--- src/rtl/div_pkg.sv ---
// Shared definitions for the multi-cycle RV32M divider.
//   WIDTH_C     : operand/result width (only 32 is supported)
//   CNT_W       : iteration counter width
//   div_op_e    : operation encoding as seen on i_op
//   div_state_e : controller states
// Optional feature macro used by div_unit: DIV_ZERO_FAST_EN.
package div_pkg;

    localparam int WIDTH_C = 32;
    localparam int CNT_W   = 6;

    // Bit 0 set means unsigned, bit 1 set means remainder.
    typedef enum logic [1:0] {
        OP_DIV  = 2'b00,
        OP_DIVU = 2'b01,
        OP_REM  = 2'b10,
        OP_REMU = 2'b11
    } div_op_e;

    typedef enum logic [1:0] {
        ST_IDLE = 2'd0,
        ST_CALC = 2'd1,
        ST_FIX  = 2'd2
    } div_state_e;

    // Two's-complement magnitude of a value when it is to be treated as negative.
    function automatic logic [WIDTH_C-1:0] abs_if(input logic neg, input logic [WIDTH_C-1:0] v);
        return neg ? (~v + 1'b1) : v;
    endfunction

endpackage

--- src/rtl/div_if.sv ---
// Request/result bundle between the execute stage and the divider.
//   i_start  : request, honoured only while o_ready is high
//   i_op     : operation (div_op_e encoding)
//   i_data_a : dividend
//   i_data_b : divisor
//   o_ready  : divider idle and able to accept a request
//   o_valid  : one-cycle pulse, new result on o_data
//   o_data   : quotient or remainder, held until the next result
// master modport = requester (core), slave modport = divider.
interface div_if #(
    parameter int WIDTH = 32
);
    logic             i_start;
    logic [1:0]       i_op;
    logic [WIDTH-1:0] i_data_a;
    logic [WIDTH-1:0] i_data_b;
    logic             o_ready;
    logic             o_valid;
    logic [WIDTH-1:0] o_data;

    modport master (
        output i_start, i_op, i_data_a, i_data_b,
        input  o_ready, o_valid, o_data
    );

    modport slave (
        input  i_start, i_op, i_data_a, i_data_b,
        output o_ready, o_valid, o_data
    );
endinterface

--- src/rtl/div_sub.sv ---
// Combinational trial subtractor used by one restoring-division iteration.
//   minuend    : shifted partial remainder
//   subtrahend : divisor magnitude (zero-extended)
//   diff       : minuend - subtrahend (low W bits)
//   borrow     : 1 when subtrahend > minuend, i.e. the trial failed
module div_sub #(
    parameter int W = 33
) (
    input  logic [W-1:0] minuend,
    input  logic [W-1:0] subtrahend,
    output logic [W-1:0] diff,
    output logic         borrow
);

    // One extra bit on each operand turns the carry-out into a borrow flag.
    assign {borrow, diff} = {1'b0, minuend} - {1'b0, subtrahend};

endmodule

--- src/rtl/div_unit.sv ---
// Multi-cycle RV32M divider (DIV, DIVU, REM, REMU), radix-2 restoring,
// one quotient bit per clock.
// Ports:
//   i_clk : clock, rising edge
//   i_rst : asynchronous active-high reset
//   bus   : div_if.slave (i_start/i_op/i_data_a/i_data_b in,
//           o_ready/o_valid/o_data out)
// Timing: accept at e0, iterations on e1..e32, result registered on e33;
// o_valid and o_ready are both high in the following cycle so a new request
// can be issued back-to-back.
// Optional feature: define DIV_ZERO_FAST_EN to bypass the iterations when
// the divisor is zero (result after one cycle, same values).
module div_unit
    import div_pkg::*;
#(
    parameter int WIDTH = WIDTH_C
) (
    input  logic i_clk,
    input  logic i_rst,
    div_if.slave bus
);

    localparam logic [1:0] S_IDLE = 2'(ST_IDLE);
    localparam logic [1:0] S_CALC = 2'(ST_CALC);
    localparam logic [1:0] S_FIX  = 2'(ST_FIX);

`ifdef DIV_ZERO_FAST_EN
    localparam bit ZERO_FAST = 1'b1;
`else
    localparam bit ZERO_FAST = 1'b0;
`endif

    localparam logic [CNT_W-1:0] LAST_ITER = CNT_W'(WIDTH - 1);

    // Controller and datapath state
    logic [1:0]       state_reg,   state_next;
    logic [CNT_W-1:0] cnt_reg,     cnt_next;
    logic [WIDTH-1:0] rem_reg,     rem_next;
    // Holds the dividend magnitude at start; quotient bits shift in from the
    // right as dividend bits leave on the left.
    logic [WIDTH-1:0] quot_reg,    quot_next;
    logic [WIDTH-1:0] divisor_reg;
    logic             quot_neg_reg;
    logic             rem_neg_reg;
    logic             is_rem_reg;
    logic             valid_reg;
    logic [WIDTH-1:0] data_reg;

    // Request decode
    logic             accept;
    logic             op_signed;
    logic             a_neg;
    logic             b_neg;
    logic             b_zero;
    logic [WIDTH-1:0] mag_a;
    logic [WIDTH-1:0] mag_b;

    assign accept    = (state_reg == S_IDLE) && bus.i_start;
    assign op_signed = ~bus.i_op[0];
    assign a_neg     = op_signed & bus.i_data_a[WIDTH-1];
    assign b_neg     = op_signed & bus.i_data_b[WIDTH-1];
    assign b_zero    = (bus.i_data_b == '0);
    assign mag_a     = abs_if(a_neg, bus.i_data_a);
    assign mag_b     = abs_if(b_neg, bus.i_data_b);

    // One iteration: shift next dividend bit into the partial remainder and
    // try to subtract the divisor.
    logic [WIDTH:0]   shifted;
    logic [WIDTH:0]   trial_diff;
    logic             trial_borrow;
    logic [WIDTH-1:0] rem_step;

    assign shifted = {rem_reg, quot_reg[WIDTH-1]};

    div_sub #(
        .W (WIDTH + 1)
    ) u_sub (
        .minuend    (shifted),
        .subtrahend ({1'b0, divisor_reg}),
        .diff       (trial_diff),
        .borrow     (trial_borrow)
    );

    // The restored remainder is always below the divisor, so it fits in
    // WIDTH bits; the top difference bit carries no information.
    assign rem_step = trial_borrow ? shifted[WIDTH-1:0] : trial_diff[WIDTH-1:0];

    logic unused_diff_msb;
    assign unused_diff_msb = trial_diff[WIDTH];

    // Sign correction applied in FIX
    logic [WIDTH-1:0] quot_fixed;
    logic [WIDTH-1:0] rem_fixed;

    assign quot_fixed = abs_if(quot_neg_reg, quot_reg);
    assign rem_fixed  = abs_if(rem_neg_reg, rem_reg);

    always_comb begin
        state_next = state_reg;
        cnt_next   = cnt_reg;
        rem_next   = rem_reg;
        quot_next  = quot_reg;
        case (state_reg)
            S_IDLE: begin
                if (bus.i_start) begin
                    state_next = S_CALC;
                    cnt_next   = '0;
                    rem_next   = '0;
                    quot_next  = mag_a;
                    // A zero divisor always yields all-ones quotient and the
                    // dividend as remainder, so those can be loaded directly.
                    if (ZERO_FAST && b_zero) begin
                        state_next = S_FIX;
                        rem_next   = mag_a;
                        quot_next  = '1;
                    end
                end
            end
            S_CALC: begin
                rem_next  = rem_step;
                quot_next = {quot_reg[WIDTH-2:0], ~trial_borrow};
                cnt_next  = cnt_reg + 1'b1;
                if (cnt_reg == LAST_ITER) begin
                    state_next = S_FIX;
                end
            end
            S_FIX: begin
                state_next = S_IDLE;
            end
            default: begin
                state_next = S_IDLE;
            end
        endcase
    end

    always_ff @(posedge i_clk or posedge i_rst) begin
        if (i_rst) begin
            state_reg    <= S_IDLE;
            cnt_reg      <= '0;
            rem_reg      <= '0;
            quot_reg     <= '0;
            divisor_reg  <= '0;
            quot_neg_reg <= 1'b0;
            rem_neg_reg  <= 1'b0;
            is_rem_reg   <= 1'b0;
            valid_reg    <= 1'b0;
            data_reg     <= '0;
        end else begin
            state_reg <= state_next;
            cnt_reg   <= cnt_next;
            rem_reg   <= rem_next;
            quot_reg  <= quot_next;
            valid_reg <= 1'b0;
            if (accept) begin
                divisor_reg  <= mag_b;
                // Quotient negation is suppressed for a zero divisor so the
                // all-ones result survives for signed DIV as well.
                quot_neg_reg <= (a_neg ^ b_neg) & ~b_zero;
                rem_neg_reg  <= a_neg;
                is_rem_reg   <= bus.i_op[1];
            end
            if (state_reg == S_FIX) begin
                data_reg  <= is_rem_reg ? rem_fixed : quot_fixed;
                valid_reg <= 1'b1;
            end
        end
    end

    assign bus.o_ready = (state_reg == S_IDLE);
    assign bus.o_valid = valid_reg;
    assign bus.o_data  = data_reg;

endmodule

--- src/flat_wrapper.sv ---
// flat-port wrapper written by rule: the top's interface ports become plain ports
module div_unit_flat import div_pkg::*;
#(
    parameter int WIDTH = WIDTH_C
)
  (i_clk, i_rst, bus_i_start, bus_i_op, bus_i_data_a, bus_i_data_b, bus_o_ready, bus_o_valid, bus_o_data);
  div_if #(.WIDTH(WIDTH)) bus_i ();
  input  logic i_clk;
  input  logic i_rst;
  input wire logic [$bits(bus_i.i_start)-1:0] bus_i_start;
  input wire logic [$bits(bus_i.i_op)-1:0] bus_i_op;
  input wire logic [$bits(bus_i.i_data_a)-1:0] bus_i_data_a;
  input wire logic [$bits(bus_i.i_data_b)-1:0] bus_i_data_b;
  output wire logic [$bits(bus_i.o_ready)-1:0] bus_o_ready;
  output wire logic [$bits(bus_i.o_valid)-1:0] bus_o_valid;
  output wire logic [$bits(bus_i.o_data)-1:0] bus_o_data;
  assign bus_i.i_start = bus_i_start;
  assign bus_i.i_op = bus_i_op;
  assign bus_i.i_data_a = bus_i_data_a;
  assign bus_i.i_data_b = bus_i_data_b;
  assign bus_o_ready = bus_i.o_ready;
  assign bus_o_valid = bus_i.o_valid;
  assign bus_o_data = bus_i.o_data;
  div_unit #(.WIDTH(WIDTH)) u_core (.i_clk(i_clk), .i_rst(i_rst), .bus(bus_i));
endmodule
--- config.mk ---
export PLATFORM = ihp-sg13g2
export DESIGN_NAME = div_unit_flat
export DESIGN_NICKNAME = d
export VERILOG_FILES = /design/src/rtl/div_pkg.sv /design/src/rtl/div_if.sv /design/src/rtl/div_sub.sv /design/src/rtl/div_unit.sv /design/src/flat_wrapper.sv
export SDC_FILE = /design/constraint.sdc
export NUM_CORES = 1
export LEC_CHECK = 0
export ABC_AREA = 0
export BUFFER_PORTS_ARGS = -buffer_cell sg13g2_buf_2
export CORE_ASPECT_RATIO = 1.4
export CORE_MARGIN = 20
export CORE_UTILIZATION = 35
export CTS_CLUSTER_SIZE = 7
export DETAILED_ROUTE_END_ITERATION = 8
export PLACE_DENSITY = 0.51
export SLEW_MARGIN = 15
export SYNTH_ARGS = -nofsm -noshare
export SYNTH_HDL_FRONTEND = slang
export SYNTH_SLANG_ARGS = --single-unit
--- constraint.sdc ---
create_clock -name i_clk -period 3.8 [get_ports i_clk]
set_clock_uncertainty 0.15 [all_clocks]
set_input_delay 0.38 -clock i_clk [delete_from_list [all_inputs] [get_ports i_clk]]
set_output_delay 0.38 -clock i_clk [all_outputs]
set_load 0.005 [all_outputs]
--- ihp-sg13g2_excerpts/config.mk ---
# From ihp-sg13g2/config.mk (excerpt)
# A value set with ?= is a default, which the design's own settings replace.
export DONT_USE_CELLS += \
sg13g2_lgcp_1 \
sg13g2_sighold \
sg13g2_slgcp_1 \
sg13g2_dfrbp_2
export IO_PLACER_V ?= Metal2
export IO_PLACER_H ?= Metal3
export CORE_MARGIN ?= 17.5
export PLACE_DENSITY ?= 0.65
export MIN_ROUTING_LAYER    ?= Metal2
export MAX_ROUTING_LAYER    ?= Metal5
--- ihp-sg13g2_excerpts/tech.lef ---
# From ihp-sg13g2/lef/sg13g2_tech.lef (excerpt)
LAYER Metal1
  TYPE ROUTING ;
  DIRECTION HORIZONTAL ;
  PITCH 0.42 ;
  WIDTH 0.16 ;
END Metal1
LAYER Metal2
  TYPE ROUTING ;
  DIRECTION VERTICAL ;
  PITCH 0.48 ;
  WIDTH 0.20 ;
END Metal2
LAYER Metal3
  TYPE ROUTING ;
  DIRECTION HORIZONTAL ;
  PITCH 0.42 ;
  WIDTH 0.20 ;
END Metal3
LAYER Metal4
  TYPE ROUTING ;
  DIRECTION VERTICAL ;
  PITCH 0.48 ;
  WIDTH 0.20 ;
END Metal4
LAYER Metal5
  TYPE ROUTING ;
  DIRECTION HORIZONTAL ;
  PITCH 0.42 ;
  WIDTH 0.20 ;
END Metal5
# From ihp-sg13g2/lef/sg13g2_stdcell.lef (excerpt)
SITE CoreSite
  CLASS CORE ;
  SIZE 0.48 BY 3.78 ;
END CoreSite
--- ihp-sg13g2_excerpts/setRC.tcl ---
# From ihp-sg13g2/setRC.tcl (excerpt)
# Resistance in kohm and capacitance in pF, per um of wire. Final timing uses extracted values instead.
set_layer_rc -layer Metal2 -resistance 2.53519E-03 -capacitance 1.69121E-04
set_layer_rc -layer Metal3 -resistance 1.54329E-03 -capacitance 1.82832E-04
set_layer_rc -layer Metal4 -resistance 6.31424E-04 -capacitance 1.66454E-04
set_layer_rc -layer Metal5 -resistance 6.84051E-04 -capacitance 8.57431E-05
set_wire_rc -signal -resistance 2.07259E-03 -capacitance 1.73072E-04
set_wire_rc -clock -resistance 2.48603E-03 -capacitance 1.44812E-04
--- ihp-sg13g2_excerpts/cells.lib ---
/* An excerpt, not the whole library; the values are those that the flow read. It holds, for a
   selection of cell families, the type with the most instances after synthesis of the first run. It
   also covers part of the worst setup path after layout of the first run. Some of that path's arcs
   have their delay table, with only the index points near the path's slews and loads. Where several
   tables fit an arc's edges, the slowest sets its delay; tables that set no delay on this path are
   left out. Other cells, attributes and tables are omitted. */
/* ihp-sg13g2/lib/sg13g2_stdcell_typ_1p20V_25C.lib */
library (sg13g2_stdcell_typ_1p20V_25C) {
  delay_model : table_lookup;
  capacitive_load_unit (1,pf);
  leakage_power_unit : "1pW";
  time_unit : "1ns";
  voltage_unit : "1V";
  input_threshold_pct_fall : 50;
  input_threshold_pct_rise : 50;
  nom_temperature : 25;
  nom_voltage : 1.2;
  output_threshold_pct_fall : 50;
  output_threshold_pct_rise : 50;
  slew_lower_threshold_pct_fall : 20;
  slew_lower_threshold_pct_rise : 20;
  slew_upper_threshold_pct_fall : 80;
  slew_upper_threshold_pct_rise : 80;
  operating_conditions (sg13g2_stdcell_typ_1p20V_25C) {
    process : 1;
    temperature : 25;
    voltage : 1.2;
  }
  lu_table_template (TIMING_DELAY_7x7ds1) {
    variable_1 : input_net_transition;
    variable_2 : total_output_net_capacitance;
  }
  cell (sg13g2_a22oi_1) {
    area : 10.8486;
    pin (Y) {
      direction : "output";
      function : "!((A1*A2)+(B1*B2))";
      timing () {
        related_pin : "B2";
        timing_sense : negative_unate;
        timing_type : combinational;
        when : "(A1 * !A2)";
        cell_fall (TIMING_DELAY_7x7ds1) {
          index_1 ("0.3294, 0.6408");
          index_2 ("0.001, 0.0234");
          values ( \
            "0.0935818, 0.263053", \
            "0.1207, 0.346919" \
          );
        }
      }
    }
    pin (A1) {
      direction : "input";
      capacitance : 0.00310361;
    }
    pin (A2) {
      direction : "input";
      capacitance : 0.00309569;
    }
    pin (B1) {
      direction : "input";
      capacitance : 0.00303787;
    }
    pin (B2) {
      direction : "input";
      capacitance : 0.00301539;
    }
  }
  cell (sg13g2_buf_8) {
    area : 23.5872;
    pin (X) {
      direction : "output";
      function : "A";
      timing () {
        related_pin : "A";
        timing_sense : positive_unate;
        timing_type : combinational;
        cell_rise (TIMING_DELAY_7x7ds1) {
          index_1 ("0.0186, 0.0966, 0.174, 0.3294");
          index_2 ("0.001, 0.1872, 0.312");
          values ( \
            "0.0558704, 0.128711, 0.172578", \
            "0.0936785, 0.167695, 0.211413", \
            "0.118276, 0.194256, 0.23788", \
            "0.153844, 0.234287, 0.277558" \
          );
        }
      }
    }
    pin (A) {
      direction : "input";
      capacitance : 0.00856578;
    }
  }
  cell (sg13g2_dfrbpq_1) {
    area : 48.9888;
    cell_leakage_power : 510.516;
    pin (Q) {
      direction : "output";
      function : "IQ";
      timing () {
        related_pin : "CLK";
        timing_sense : non_unate;
        timing_type : rising_edge;
        cell_rise (TIMING_DELAY_7x7ds1) {
          index_1 ("0.0186, 0.0966, 0.174");
          index_2 ("0.001, 0.0234");
          values ( \
            "0.156312, 0.221556", \
            "0.193883, 0.259702", \
            "0.219552, 0.28525" \
          );
        }
      }
    }
    pin (CLK) {
      direction : "input";
      capacitance : 0.00276968;
    }
    pin (D) {
      direction : "input";
      capacitance : 0.00141962;
    }
    pin (RESET_B) {
      direction : "input";
      capacitance : 0.00508666;
    }
    ff (IQ,IQN) {
      clear : "RESET_B'";
      clocked_on : "CLK";
      next_state : "D";
    }
  }
  cell (sg13g2_nand2_1) {
    area : 7.2576;
    cell_leakage_power : 81.2456;
    pin (Y) {
      direction : "output";
      function : "!(A*B)";
    }
    pin (A) {
      direction : "input";
      capacitance : 0.00288593;
    }
    pin (B) {
      direction : "input";
      capacitance : 0.00297812;
    }
  }
  cell (sg13g2_nor3_2) {
    area : 16.3296;
    pin (Y) {
      direction : "output";
      function : "!(A+B+C)";
      timing () {
        related_pin : "A";
        timing_sense : negative_unate;
        timing_type : combinational;
        cell_rise (TIMING_DELAY_7x7ds1) {
          index_1 ("0.0966, 0.174, 0.3294");
          index_2 ("0.001, 0.0468");
          values ( \
            "0.0948904, 0.301871", \
            "0.109775, 0.323608", \
            "0.128533, 0.362803" \
          );
        }
      }
    }
    pin (A) {
      direction : "input";
      capacitance : 0.00575969;
    }
    pin (B) {
      direction : "input";
      capacitance : 0.0057518;
    }
    pin (C) {
      direction : "input";
      capacitance : 0.00557185;
    }
  }
  cell (sg13g2_o21ai_1) {
    area : 9.072;
    cell_leakage_power : 126.64;
    pin (Y) {
      direction : "output";
      function : "!((A1+A2)*B1)";
      timing () {
        related_pin : "A2";
        timing_sense : negative_unate;
        timing_type : combinational;
        cell_fall (TIMING_DELAY_7x7ds1) {
          index_1 ("0.0186, 0.0966, 0.174, 0.3294");
          index_2 ("0.001, 0.0234, 0.039");
          values ( \
            "0.0393224, 0.133673, 0.19786", \
            "0.0625656, 0.168741, 0.233757", \
            "0.0752713, 0.197652, 0.26575", \
            "0.0903018, 0.244209, 0.320506" \
          );
        }
      }
    }
    pin (A1) {
      direction : "input";
      capacitance : 0.00337155;
    }
    pin (A2) {
      direction : "input";
      capacitance : 0.0033406;
    }
    pin (B1) {
      direction : "input";
      capacitance : 0.00320963;
    }
  }
}
* Use of the excerpt's cells after synthesis of the first run *
instances and area
  library cell      number  area (um^2)
  nand2_1           164     1190.2
  o21ai_1           163     1478.7
  dfrbpq_1          140     6858.4
  a22oi_1           33      358.0
  buf_8             6       141.5
  nor3_2            6       98.0
  other types (30)  921     9431.3
  all cells         1433    19556.2

* Slew, load and delay along the final worst setup path of the first run *
With extracted wires. A load is pins plus wire; the timer also models wire resistance, so a delay can differ from the table's value at that load.

launch
  path kind = register to register
  clock arrival at the launching flip-flop = 0.3760 ns

arc by arc
  library cell  timing arc  edge in and out  wire delay to the input (ns)  input transition (ns)  fanout  load (pF)  arc delay (ns)  arrival at the output (ns)
  dfrbpq_1      CLK to Q    rise to rise     0.0000                        0.0258                 5       0.0209     0.2177          0.5937
  nor2b_1       B_N to Y    rise to rise     0.0004                        0.0923                 3       0.0149     0.1852          0.7792
  nor2_1        B to Y      rise to fall     0.0001                        0.1397                 2       0.0101     0.0857          0.8650
  a221oi_1      A2 to Y     fall to rise     0.0001                        0.0597                 3       0.0156     0.2655          1.1306
  nand3b_1      A_N to Y    rise to rise     0.0002                        0.2588                 3       0.0204     0.1833          1.3142
  o21ai_1       A2 to Y     rise to fall     0.0005                        0.1072                 3       0.0212     0.1617          1.4764
  nor4_1        B to Y      fall to rise     0.0005                        0.1398                 2       0.0113     0.2701          1.7470
  nor3_2        B to Y      rise to fall     0.0001                        0.2456                 2       0.0087     0.0956          1.8427
  a221oi_1      B2 to Y     fall to rise     0.0001                        0.0639                 5       0.0235     0.3253          2.1681
  a22oi_1       B2 to Y     rise to fall     0.0005                        0.3465                 5       0.0200     0.2412          2.4098
  nand3_1       B to Y      fall to rise     0.0003                        0.2025                 1       0.0039     0.0896          2.4997
  nand4_1       D to Y      rise to fall     0.0000                        0.0664                 3       0.0189     0.2422          2.7419
  nor3_2        A to Y      fall to rise     0.0004                        0.2344                 2       0.0140     0.1798          2.9221
  buf_8         A to X      rise to rise     0.0002                        0.1314                 7       0.0652     0.1293          3.0516
  buf_8         A to X      rise to rise     0.0028                        0.0483                 8       0.0364     0.0840          3.1385
  buf_1         A to X      rise to rise     0.0006                        0.0316                 4       0.0154     0.0974          3.2366
  or4_1         C to X      rise to rise     0.0001                        0.0705                 1       0.0081     0.1110          3.3476
  nand4_1       B to Y      rise to fall     0.0002                        0.0483                 1       0.0079     0.1366          3.4844

end of the path
  arrival = 3.4845 ns
  data required time = 3.8801 ns
  setup slack = 0.3956 ns

==> summary.txt, run 1 <==
Worst setup path
  – Crit-path max FO: 8
  – Worst R2R Path Depth: 17
  – Crit path kind: reg -> reg
  – Worst path arrival time: 3.48 ns
  – Worst Setup End Kind: register
  – Critical path required time: between 3 and 4 ns
  – Crit path cell chain: nor2b_1 > nor2_1 > a221oi_1 > nand3b_1 > o21ai_1 > nor4_1 > nor3_2 > a221oi_1 > a22oi_1 > nand3_1 > nand4_1 > nor3_2 > buf_8 > buf_8 > buf_1 > or4_1 > nand4_1
  – Critical Path Max Stage Delay: around 0.33 ns
  – Slowest CP cell: a221oi_1
  – Type of origin of the critical path: register

Die
  – DIE AREA: roughly 77,000 um2
  – Number of well taps: 0
  – Starting Density: between 30% and 40%
  – Die width: roughly 240 um
  – Num ports: 103
  – Core area: 55,000 um2
  – Die Y: ~320 um
  – Rows: 73

GRT
  – GRT overflow: 0
  – GRT Util Overall: approximately 8%
  – Vias in the first global route: about 10,000
  – Pin count of the biggest net entering global routing: 17
  – Initial antenna violation count: 0
  – First-pass GRT wire length: approximately 70,000 um
  – GR Util Metal4: 0%
  – Metal2 Track Usage GR: a little over a fifth
  – Busiest grt layer: Metal2
  – GR Util Metal3: between 10% and 20%

Routing
  – Metal4 WL: 1450 um
  – Routed WL: 45,800 um
  – Drc violations: 0
  – DRT antenna net count: 0
  – Wire length on Metal3: about 18,000 um
  – Initial DRC Count: 581
  – Vias/cell: roughly 6.4
  – Via count: 10,387
  – Per-cell routed wire length: around 28 um
  – Initial DRT Pass Iterations: 4
  – DRT Metal2 WL: around 26,000 um

CTS
  – Clk root buf: buf_8
  – Post-cts sizing count: 0
  – Clk buf depth: 3
  – H-Tree Depth: 5
  – Clk sinks: 140
  – Hold Buf Count CTS: 0
  – CTS tree: built
  – Clock Latency Late Sink: around 0.38 ns
  – Reg clk slew, reported paths: around 0.030 ns
  – CTS Buf Count: about 50

STA
  – Slew margin rel.: approximately 83%
  – # setup viols final: 0
  – Max-fanout violation count: 1
  – Slew Viols, Final: 0
  – FMAX: 294 MHz
  – Unrepaired setup endpoints after global routing: no
  – Final TNS setup: 0 ns
  – Crit share post-route: 89.6%
  – Final period demand of the worst path: approximately 3.4 ns
  – Worst-margin pin slew: roughly 0.42 ns
  – Final hold vios: 0

Yosys
  – Mapped Cells: roughly 1,400
  – Sequential-to-total area share from yosys stat: 35.1%
  – Mapped Nets: approximately 1,500
  – Synthesized cell area: 19,600 um2
  – Post-synthesis cell type count: 36
  – Ys flop type: dfrbpq_1
  – Seq cells post-synth: 140
  – Synth Warn #: 1
  – Avg Inst Size Synth: about 14 um2

Placement
  – GPL Wtd Cong: approximately 0.5
  – # port buffers: 102
  – Post-DP HPWL: ~37,000 um

Cells and area
  – Fillers: between 3,000 and 4,000
  – Share of cells above drive strength 1: between 10% and 20%
  – # diodes: 0
  – Nets: approximately 1,700
  – Seq. cell area: approximately 6900 um2
  – Syn-to-layout area delta: 12.5%
  – Multi-input gate area: roughly 11,000 um2

Power
  – Max VDD drop: around 24 mV
  – P_leak: around 2200 nW
  – Total power: approximately 9.1 mW
  – Pwr Density: between 400 and 500 nW/um2

Outcome
  – Status: finished with violations
  – Failing checks: max-fanout violations

Worst hold path
  – HP Class: in -> reg
  – Hold Path Stages: 2

Job
  – Max-cap viol count: 0
[repair_timing]
action / in CTS / in global routing
endpoints found under the hold margin: 0 / 0
setup buffers: 0 / 1
endpoints found under the setup margin: 0 / 26
[cell usage in the layout (no fill, tap or decap), types with 33 or more instances in the layout]
master,count
nand2_1,164
dfrbpq_1,140
a221oi_1,43
nor3_1,35
a22oi_1,33
xnor2_1,104
buf_1,145
xor2_1,38
o21ai_1,163
nand2b_1,48
a21oi_1,46
nand3_1,75
nor2_1,113
inv_1,94
nand4_1,37
or4_1,33
buf_8,36
buf_2,103
[through the flow]
| step | instance area, um2 | hold slack, ns | instances | setup slack, ns | utilization [%] |
|---|---|---|---|---|---|
| 2_1_floorplan | 19600 | 0.102 | 1433 | 0.673 | - |
| 3_3_place_gp | 20400 | 0.117 | 1551 | 0.380 | 37.1 |
| 3_5_place_dp | 20400 | 0.112 | 1551 | 0.268 | 37.1 |
| 6_report | 22000 | 0.0589 | 1613 | 0.396 | 40.0 |
| 5_1_grt | 22000 | 0.0299 | 1613 | 0.0979 | 40.0 |
| 4_1_cts | 22000 | 0.0343 | 1612 | 0.196 | 40.0 |
[synthesized netlist by cell type (6+ instances only)]
cell type / instances / area share [%]
nand2_1: 164 / 6.1
o21ai_1: 163 / 7.6
dfrbpq_1: 140 / 35
nor2_1: 113 / 4.2
buf_1: 105 / 3.9
xnor2_1: 104 / 7.7
inv_1: 82 / 2.3
nand3_1: 75 / 3.5
nand2b_1: 48 / 2.2
a21oi_1: 46 / 2.1
a221oi_1: 43 / 3.2
xor2_1: 38 / 2.8
nand4_1: 37 / 2.1
nor3_1: 35 / 1.6
a22oi_1: 33 / 1.8
or4_1: 33 / 2.4
nor2b_1: 30 / 1.4
or2_1: 16 / 0.74
buf_2: 15 / 0.70
nor4_1: 15 / 0.84
a21o_1: 14 / 0.91
and2_1: 12 / 0.56
nand3b_1: 10 / 0.65
nor4_2: 10 / 1.1
and4_1: 9 / 0.67
and3_1: 6 / 0.39
buf_8: 6 / 0.72
mux2_1: 6 / 0.56
nor3_2: 6 / 0.50
[area by class of cell]
class	instances	share of cell area [%]
inverters	82	2.03
flip-flops and latches	140	31.2
clock buffers	49	6.84
repair buffers	252	9.42
multi-input cells	1078	50.2
clock inverters	12	0.297
[cells by family after synthesis]
logic type	after synthesis	share of synthesized area (%)
XOR/XNOR	142	10.5
multiplexers	6	0.557
flip-flops	140	35.1
AO/OA/AOI/OAI	300	15.7
buffers and inverters	215	8.43
AND/OR/NAND/NOR	630	29.7
[worst max-delay path: cells and delay by family, from the launching register on]
family	cells	cell delay, ns
buffers and inverters	3	0.31
flip-flops	1	0.22
AND/OR/NAND/NOR	10	1.59
AO/OA/AOI/OAI	4	1.00
[worst paths after layout]
kind                                             from                      to  slack, ns
worst min-delay path                      bus_i_op[1]       u_core.is_rem_reg       0.06
max in group asynchronous                       i_rst  u_core.divisor_reg[21]       2.32
worst max register to register  u_core.divisor_reg[0]      u_core.rem_reg[19]       0.40
worst max-delay path            u_core.divisor_reg[0]      u_core.rem_reg[19]       0.40
worst min register to register      u_core.cnt_reg[5]     u_core.state_reg[1]       0.13
min in group asynchronous                       i_rst       u_core.rem_reg[0]       0.23
[power by group]
part           total (mW)  internal (mW)  switching (mW)
logic                3.97           1.68            2.29
registers            3.29           2.87           0.425
clock network        1.82           1.26           0.563
total                9.09           5.81            3.27
[layer usage]
layer	share of wire, %	vias to the layer above
Metal2	57	4790
Metal1	-	5400
Metal4	3.2	2
Metal5	0.0066	-
Metal3	40	195
No activity file was read; power rests on OpenSTA's default activity.
==> inputs of run 2 (changes only) <==
--- a/config.mk
+++ b/config.mk
@@ -16,4 +16,5 @@
 export SLEW_MARGIN = 15
 export SYNTH_ARGS = -nofsm -noshare
 export SYNTH_HDL_FRONTEND = slang
+export SYNTH_HIERARCHICAL = 1
 export SYNTH_SLANG_ARGS = --single-unit
==> summary.txt, run 2 <==
Outcome
  – Status: finished with violations
  – Failing checks: max-fanout violations

Worst setup path
  – Worst path arrival time: between 3 and 4 ns
  – Worst Setup End Kind: register
  – Critical Path Max Stage Delay: a little under 0.3 ns
  – Worst R2R Path Depth: 17
  – Critical path depth in cells: 17
  – Type of origin of the critical path: register
  – Crit-path max FO: 8
  – Crit path cell chain: buf_1 > nand2b_1 > a21oi_2 > a221oi_1 > a22oi_1 > a221oi_1 > nand3b_1 > a22oi_1 > or4_1 > and2_2 > a22oi_1 > nor2_1 > buf_1 > buf_1 > nor2b_1 > a21oi_1 > o21ai_1
  – FF-to-FF End: u_core/rem_reg[18]
  – RR Startpoint: u_core/rem_reg[0]
  – Slowest CP cell: a22oi_1
  – Worst R2R Setup Slack: approximately 0.65 ns
  – Crit path kind: reg -> reg
  – Critical path required time: between 3 and 4 ns
  – Launch point of the worst path: u_core/rem_reg[0]
  – Critical path destination: u_core/rem_reg[18]
  – WP buf/inv: 3
  – CP delay by family, top: compound AO/OA/AOI/OAI gates

Placement
  – DP Area: roughly 20,000 um2
  – GPL Wtd Cong: 0.518
  – # port buffers: around 100
  – Post-DP HPWL: roughly 37,000 um
  – Pre-CTS setup slack: between 0.6 and 0.7 ns
  – Placed cells: approximately 1,500

Power
  – Psw: between 3 and 4 mW
  – Pwr Density: 430 nW/um2
  – Sw Ratio: a little over a third
  – Seq pwr share: between 30% and 40%
  – Int Pwr: about 6.0 mW
  – P_leak: roughly 2100 nW
  – Max VDD drop: ~20 mV
  – Logic pwr share: 43.0%
  – Clock Power Share: 19.7%
  – Total power: between 9 and 10 mW

Routing
  – Routed WL: between 40,000 and 50,000 um
  – Vias/cell: approximately 6.4
  – Metal4 WL: about 1600 um
  – Via count: around 10,000
  – Initial DRT Pass Iterations: 5
  – DRT antenna net count: 0
  – Drc violations: 0
  – Per-cell routed wire length: ~30 um
  – Initial DRC Count: approximately 580
  – Wire length on Metal3: about 18,000 um
  – DRT Metal2 WL: 26,000 um

Cells and area
  – Fillers: about 3,500
  – Seq. cell area: between 6000 and 7000 um2
  – Multi-input gate area: 11,000 um2
  – Final Util: 40.2%
  – Commonest cells after routing, fill and taps aside: o21ai_1 (209), nand2_1 (148), dfrbpq_1 (140), buf_1 (121), buf_2 (102)
  – Finished Layout Cells: about 1,600
  – Share of cells above drive strength 1: approximately 11%
  – Syn-to-layout area delta: 12.8%
  – Most common cell after layout, fill and taps aside: o21ai_1
  – Nets: ~1,600
  – # diodes: 0
  – Final Cell Area: between 20,000 and 25,000 um2

CTS
  – Clock Latency Late Sink: roughly 0.38 ns
  – Clk sinks: 140
  – CTS tree: built
  – CTS Buf Count: 49
  – Hold Buf Count CTS: 0
  – Reg clk slew, reported paths: ~0.03 ns
  – Setup Fix Bufs, Post-CTS: 0
  – Post-cts sizing count: 0
  – Clk root buf: buf_8
  – H-Tree Depth: 5
  – Clk buf depth: 3

Die
  – Number of well taps: 0
  – Rows: between 70 and 80
  – Starting Density: roughly 36%
  – Die Y: about 320 um
  – Num ports: 103
  – Die width: ~240 um
  – DIE AREA: approximately 75,000 um2
  – Core area: around 54,000 um2

STA
  – Fin Hold WS: between 0.05 and 0.06 ns
  – Final TNS setup: 0 ns
  – Final hold vios: 0
  – Slew margin rel.: roughly 82%
  – Crit share post-route: about 83%
  – FMAX: 318 MHz
  – Final worst slack: around 0.65 ns
  – Unrepaired setup endpoints after global routing: no
  – Worst-margin pin slew: 0.463 ns
  – Slew Viols, Final: 0
  – # setup viols final: 0
  – Final period demand of the worst path: ~3.1 ns
  – Max-fanout violation count: 1

GRT
  – GRT Util Overall: just over 8%
  – Pin count of the biggest net entering global routing: 17
  – Initial antenna violation count: 0
  – First-pass GRT wire length: 69,300 um
  – GRT overflow: 0
  – Vias in the first global route: about 10,000

Yosys
  – Synth Warn #: 5
  – Mapped Cells: 1,395
  – Avg Inst Size Synth: roughly 14 um2
  – Synthesized cell area: about 19,000 um2

Job
  – Max-cap viol count: 0

Worst hold path
  – Hold Path Stages: 2
  – HP Class: in -> reg
run 2: cell count changes in the layout (fill, tap and decap cells not counted), moves of 24 or more:
cell | before | now
nand3_1 | 75 | 29
inv_1 | 94 | 67
a21oi_1 | 46 | 97
xor2_1 | 38 | 67
o21ai_1 | 163 | 209
a221oi_1 | 43 | 17
buf_1 | 145 | 121
run 2: layout make-up:
type / instances / area share [%]
repair buffers: 223 / 8.36
tie cells: 2 / 0.0673
clock buffers: 49 / 6.97
multi-input cells: 1084 / 51.1
clock inverters: 12 / 0.303
inverters: 55 / 1.39
flip-flops and latches: 140 / 31.8
run 2: worst min path at each step:
stage                            from                      to  slack (ns)
2_1_floorplan  u_core/divisor_reg[17]  u_core/divisor_reg[17]        0.11
3_3_place_gp        u_core/cnt_reg[5]     u_core/state_reg[1]        0.12
3_5_place_dp        u_core/cnt_reg[5]     u_core/state_reg[1]        0.13
4_1_cts                   bus_i_op[1]       u_core/is_rem_reg        0.01
5_1_grt                   bus_i_op[1]       u_core/is_rem_reg        0.01
6_report                  bus_i_op[1]       u_core/is_rem_reg        0.05
run 2: worst reg2reg max path, stage delays in order, from the launching register on:
cell      delay, ns
dfrbpq_1       0.20
buf_1          0.14
nand2b_1       0.12
a21oi_2        0.12
a221oi_1       0.14
a22oi_1        0.26
a221oi_1       0.17
nand3b_1       0.21
a22oi_1        0.29
or4_1          0.20
and2_2         0.11
a22oi_1        0.06
nor2_1         0.25
buf_1          0.22
buf_1          0.18
nor2b_1        0.06
a21oi_1        0.08
o21ai_1        0.07
run 2: power groups by stage:
stage	registers [mW]	clock network, mW	logic (mW)
floorplan	3.24	0	3.15
global placement	3.48	0	3.95
detailed placement	3.48	0	3.96
CTS	3.47	1.84	4.00
global route	3.54	1.91	4.46
finish	3.46	1.83	3.99
run 2: routing by layer:
metal	global-route usage, %	up-vias	share of wire (%)
Metal5	0	-	0
Metal4	0.184	0	3.5
Metal3	11.8	223	40
Metal2	21.4	4596	57
Metal1	-	5202	-
==> inputs of run 3 (changes only) <==
==> constraint.sdc (replaced) <==
create_clock -name i_clk -period 3.2 [get_ports i_clk]
set_clock_uncertainty 0.15 [all_clocks]
set_input_delay 0.32 -clock i_clk [delete_from_list [all_inputs] [get_ports i_clk]]
set_output_delay 0.32 -clock i_clk [all_outputs]
set_load 0.005 [all_outputs]
==> summary.txt, run 3 (synthesized netlist as in run 2, its figures left out) <==
CTS
  – CTS Buf Count: between 40 and 50
  – Clk sinks: 140
  – CTS tree: built
  – Clock Latency Late Sink: 0.39 ns
  – H-Tree Depth: 5
  – Clk buf depth: 3
  – Setup Fix Bufs, Post-CTS: 0
  – Clk root buf: buf_8
  – Reg clk slew, reported paths: around 0.030 ns

Worst setup path
  – Worst path arrival time: between 2 and 3 ns
  – CP delay by family, top: compound AO/OA/AOI/OAI gates
  – RR Startpoint: u_core/rem_reg[1]
  – Crit path kind: reg -> reg
  – Crit-path max FO: 7
  – Worst R2R Path Depth: 16
  – Slowest CP cell: a221oi_1
  – FF-to-FF End: u_core/rem_reg[12]
  – Critical path depth in cells: 16
  – Crit path cell chain: nand2b_2 > o21ai_1 > a221oi_1 > a22oi_1 > a221oi_1 > nand3b_1 > a22oi_1 > or4_1 > and2_2 > a22oi_1 > nor2_1 > buf_4 > buf_1 > mux2_1 > nand2_1 > o21ai_1
  – Critical Path Max Stage Delay: roughly 0.26 ns
  – WP buf/inv: 2
  – Worst Setup End Kind: register
  – Launch point of the worst path: u_core/rem_reg[1]
  – Worst R2R Setup Slack: about 0.52 ns
  – Critical path required time: between 3 and 4 ns
  – Type of origin of the critical path: register
  – Most common cell on crit path: a22oi_1

Cells and area
  – Most common cell after layout, fill and taps aside: o21ai_1
  – Syn-to-layout area delta: 15.5%
  – Commonest cells after routing, fill and taps aside: o21ai_1 (209), nand2_1 (148), dfrbpq_1 (140), buf_1 (125), buf_2 (103)
  – # diodes: 0
  – Share of cells above drive strength 1: a little over a tenth
  – Final Util: 41.1%
  – Nets: between 1,500 and 2,000

GRT
  – GRT overflow: 0
  – First-pass GRT wire length: 70,000 um
  – Initial antenna violation count: 0
  – GRT Util Overall: slightly above 8%
  – Pin count of the biggest net entering global routing: 17
  – Vias in the first global route: between 10,000 and 15,000

Job
  – Max-cap viol count: 0

Outcome
  – Status: finished with violations
  – Failing checks: max-fanout violations

Die
  – Rows: 72
  – Die Y: 317 um
  – DIE AREA: ~75,000 um2
  – Starting Density: a little over a third
  – Number of well taps: 0
  – Num ports: slightly above 100
  – Core area: about 54,000 um2
  – Die width: approximately 240 um

Routing
  – Via count: just over 10,000
  – Vias/cell: ~6.4
  – Initial DRC Count: roughly 540
  – Per-cell routed wire length: just under 30 um
  – Drc violations: 0
  – Initial DRT Pass Iterations: 4
  – DRT antenna net count: 0
  – Routed WL: 46,500 um

STA
  – Slew margin rel.: between 70% and 80%
  – Unrepaired setup endpoints after global routing: no
  – # setup viols final: 0
  – Worst-margin pin slew: 0.502 ns
  – Max-fanout violation count: 1
  – Final TNS setup: 0 ns
  – Slew Viols, Final: 0
  – Final hold vios: 0
  – Crit share post-route: between 80% and 90%
  – Final period demand of the worst path: around 2.7 ns
  – FMAX: between 300 and 400 MHz

Power
  – Max VDD drop: 29.4 mV
  – P_leak: ~2100 nW
  – Pwr Density: approximately 500 nW/um2

Worst hold path
  – Worst Hold Endpoint: u_core/divisor_reg[14]
  – Min-delay src: bus_i_data_b[14]
  – Hold Path Stages: 3
  – HP Class: in -> reg

Placement
  – # port buffers: about 100
  – Post-DP HPWL: ~38,000 um
  – GPL Wtd Cong: 0.516
-- run 3: cell count changes in the layout (fill, tap and decap cells not counted), sizes merged --
cell         previous run  this run
dlygate4sd3             0        28
buf                   272       278
-- run 3: worst max-delay path by stage --
stage / endpoint / slack [ns]
6_report: u_core/rem_reg[12] / 0.52
5_1_grt: u_core/rem_reg[31] / 0.21
4_1_cts: u_core/rem_reg[12] / 0.48
3_5_place_dp: u_core/rem_reg[12] / 0.54
3_3_place_gp: u_core/rem_reg[12] / 0.56
2_1_floorplan: u_core/bus.o_data[0] / 0.13
-- run 3: metal layers --
layer   GRT usage, %  vias up  routed length, um
Metal2          22.0     4711              26300
Metal3          11.6      224              18500
Metal5             0        -                 20
Metal1             -     5276                  -
Metal4         0.202        3               1700
-- run 3: repair_timing --
action	in CTS	in global routing
hold endpoints to repair	21	7
resized for setup	0	0
hold buffers	21	7
-- run 3: worst min-delay path: cells and delay by family --
kind / cells / cell delay (ns)
buffers and inverters: 1 / 0.06
AO/OA/AOI/OAI: 1 / 0.05
XOR/XNOR: 1 / 0.09
-- run 3: metrics by stage --
stage	power, mW	setup WS, ns	instances	instance area, um2	hold slack [ns]
2_1_floorplan	7.59	0.133	1396	19100	0.110
3_3_place_gp	8.88	0.556	1510	20100	0.119
3_5_place_dp	8.89	0.544	1510	20100	0.125
4_1_cts	11.1	0.476	1592	22000	0.00207
5_1_grt	11.8	0.214	1599	22100	0.00574
6_report	11.1	0.522	1599	22100	0.0301
-- run 3: report_power, final --
| part | internal [mW] | total, mW | switching [mW] |
|---|---|---|---|
| clock | 1.49 | 2.16 | 0.660 |
| sequential | 3.48 | 4.13 | 0.647 |
| combinational | 2.16 | 4.78 | 2.62 |
| total | 7.13 | 11.1 | 3.93 |
-- run 3: layout make-up --
class | instances | area (um2)
Fill cell | 3412 | 31600
Multi-Input combinational cell | 1084 | 11000
Sequential cell | 140 | 6860
Timing Repair Buffer | 257 | 2310
Clock buffer | 49 | 1500
Inverter | 55 | 299
Clock inverter | 12 | 65.3
Tie cell | 2 | 14.5
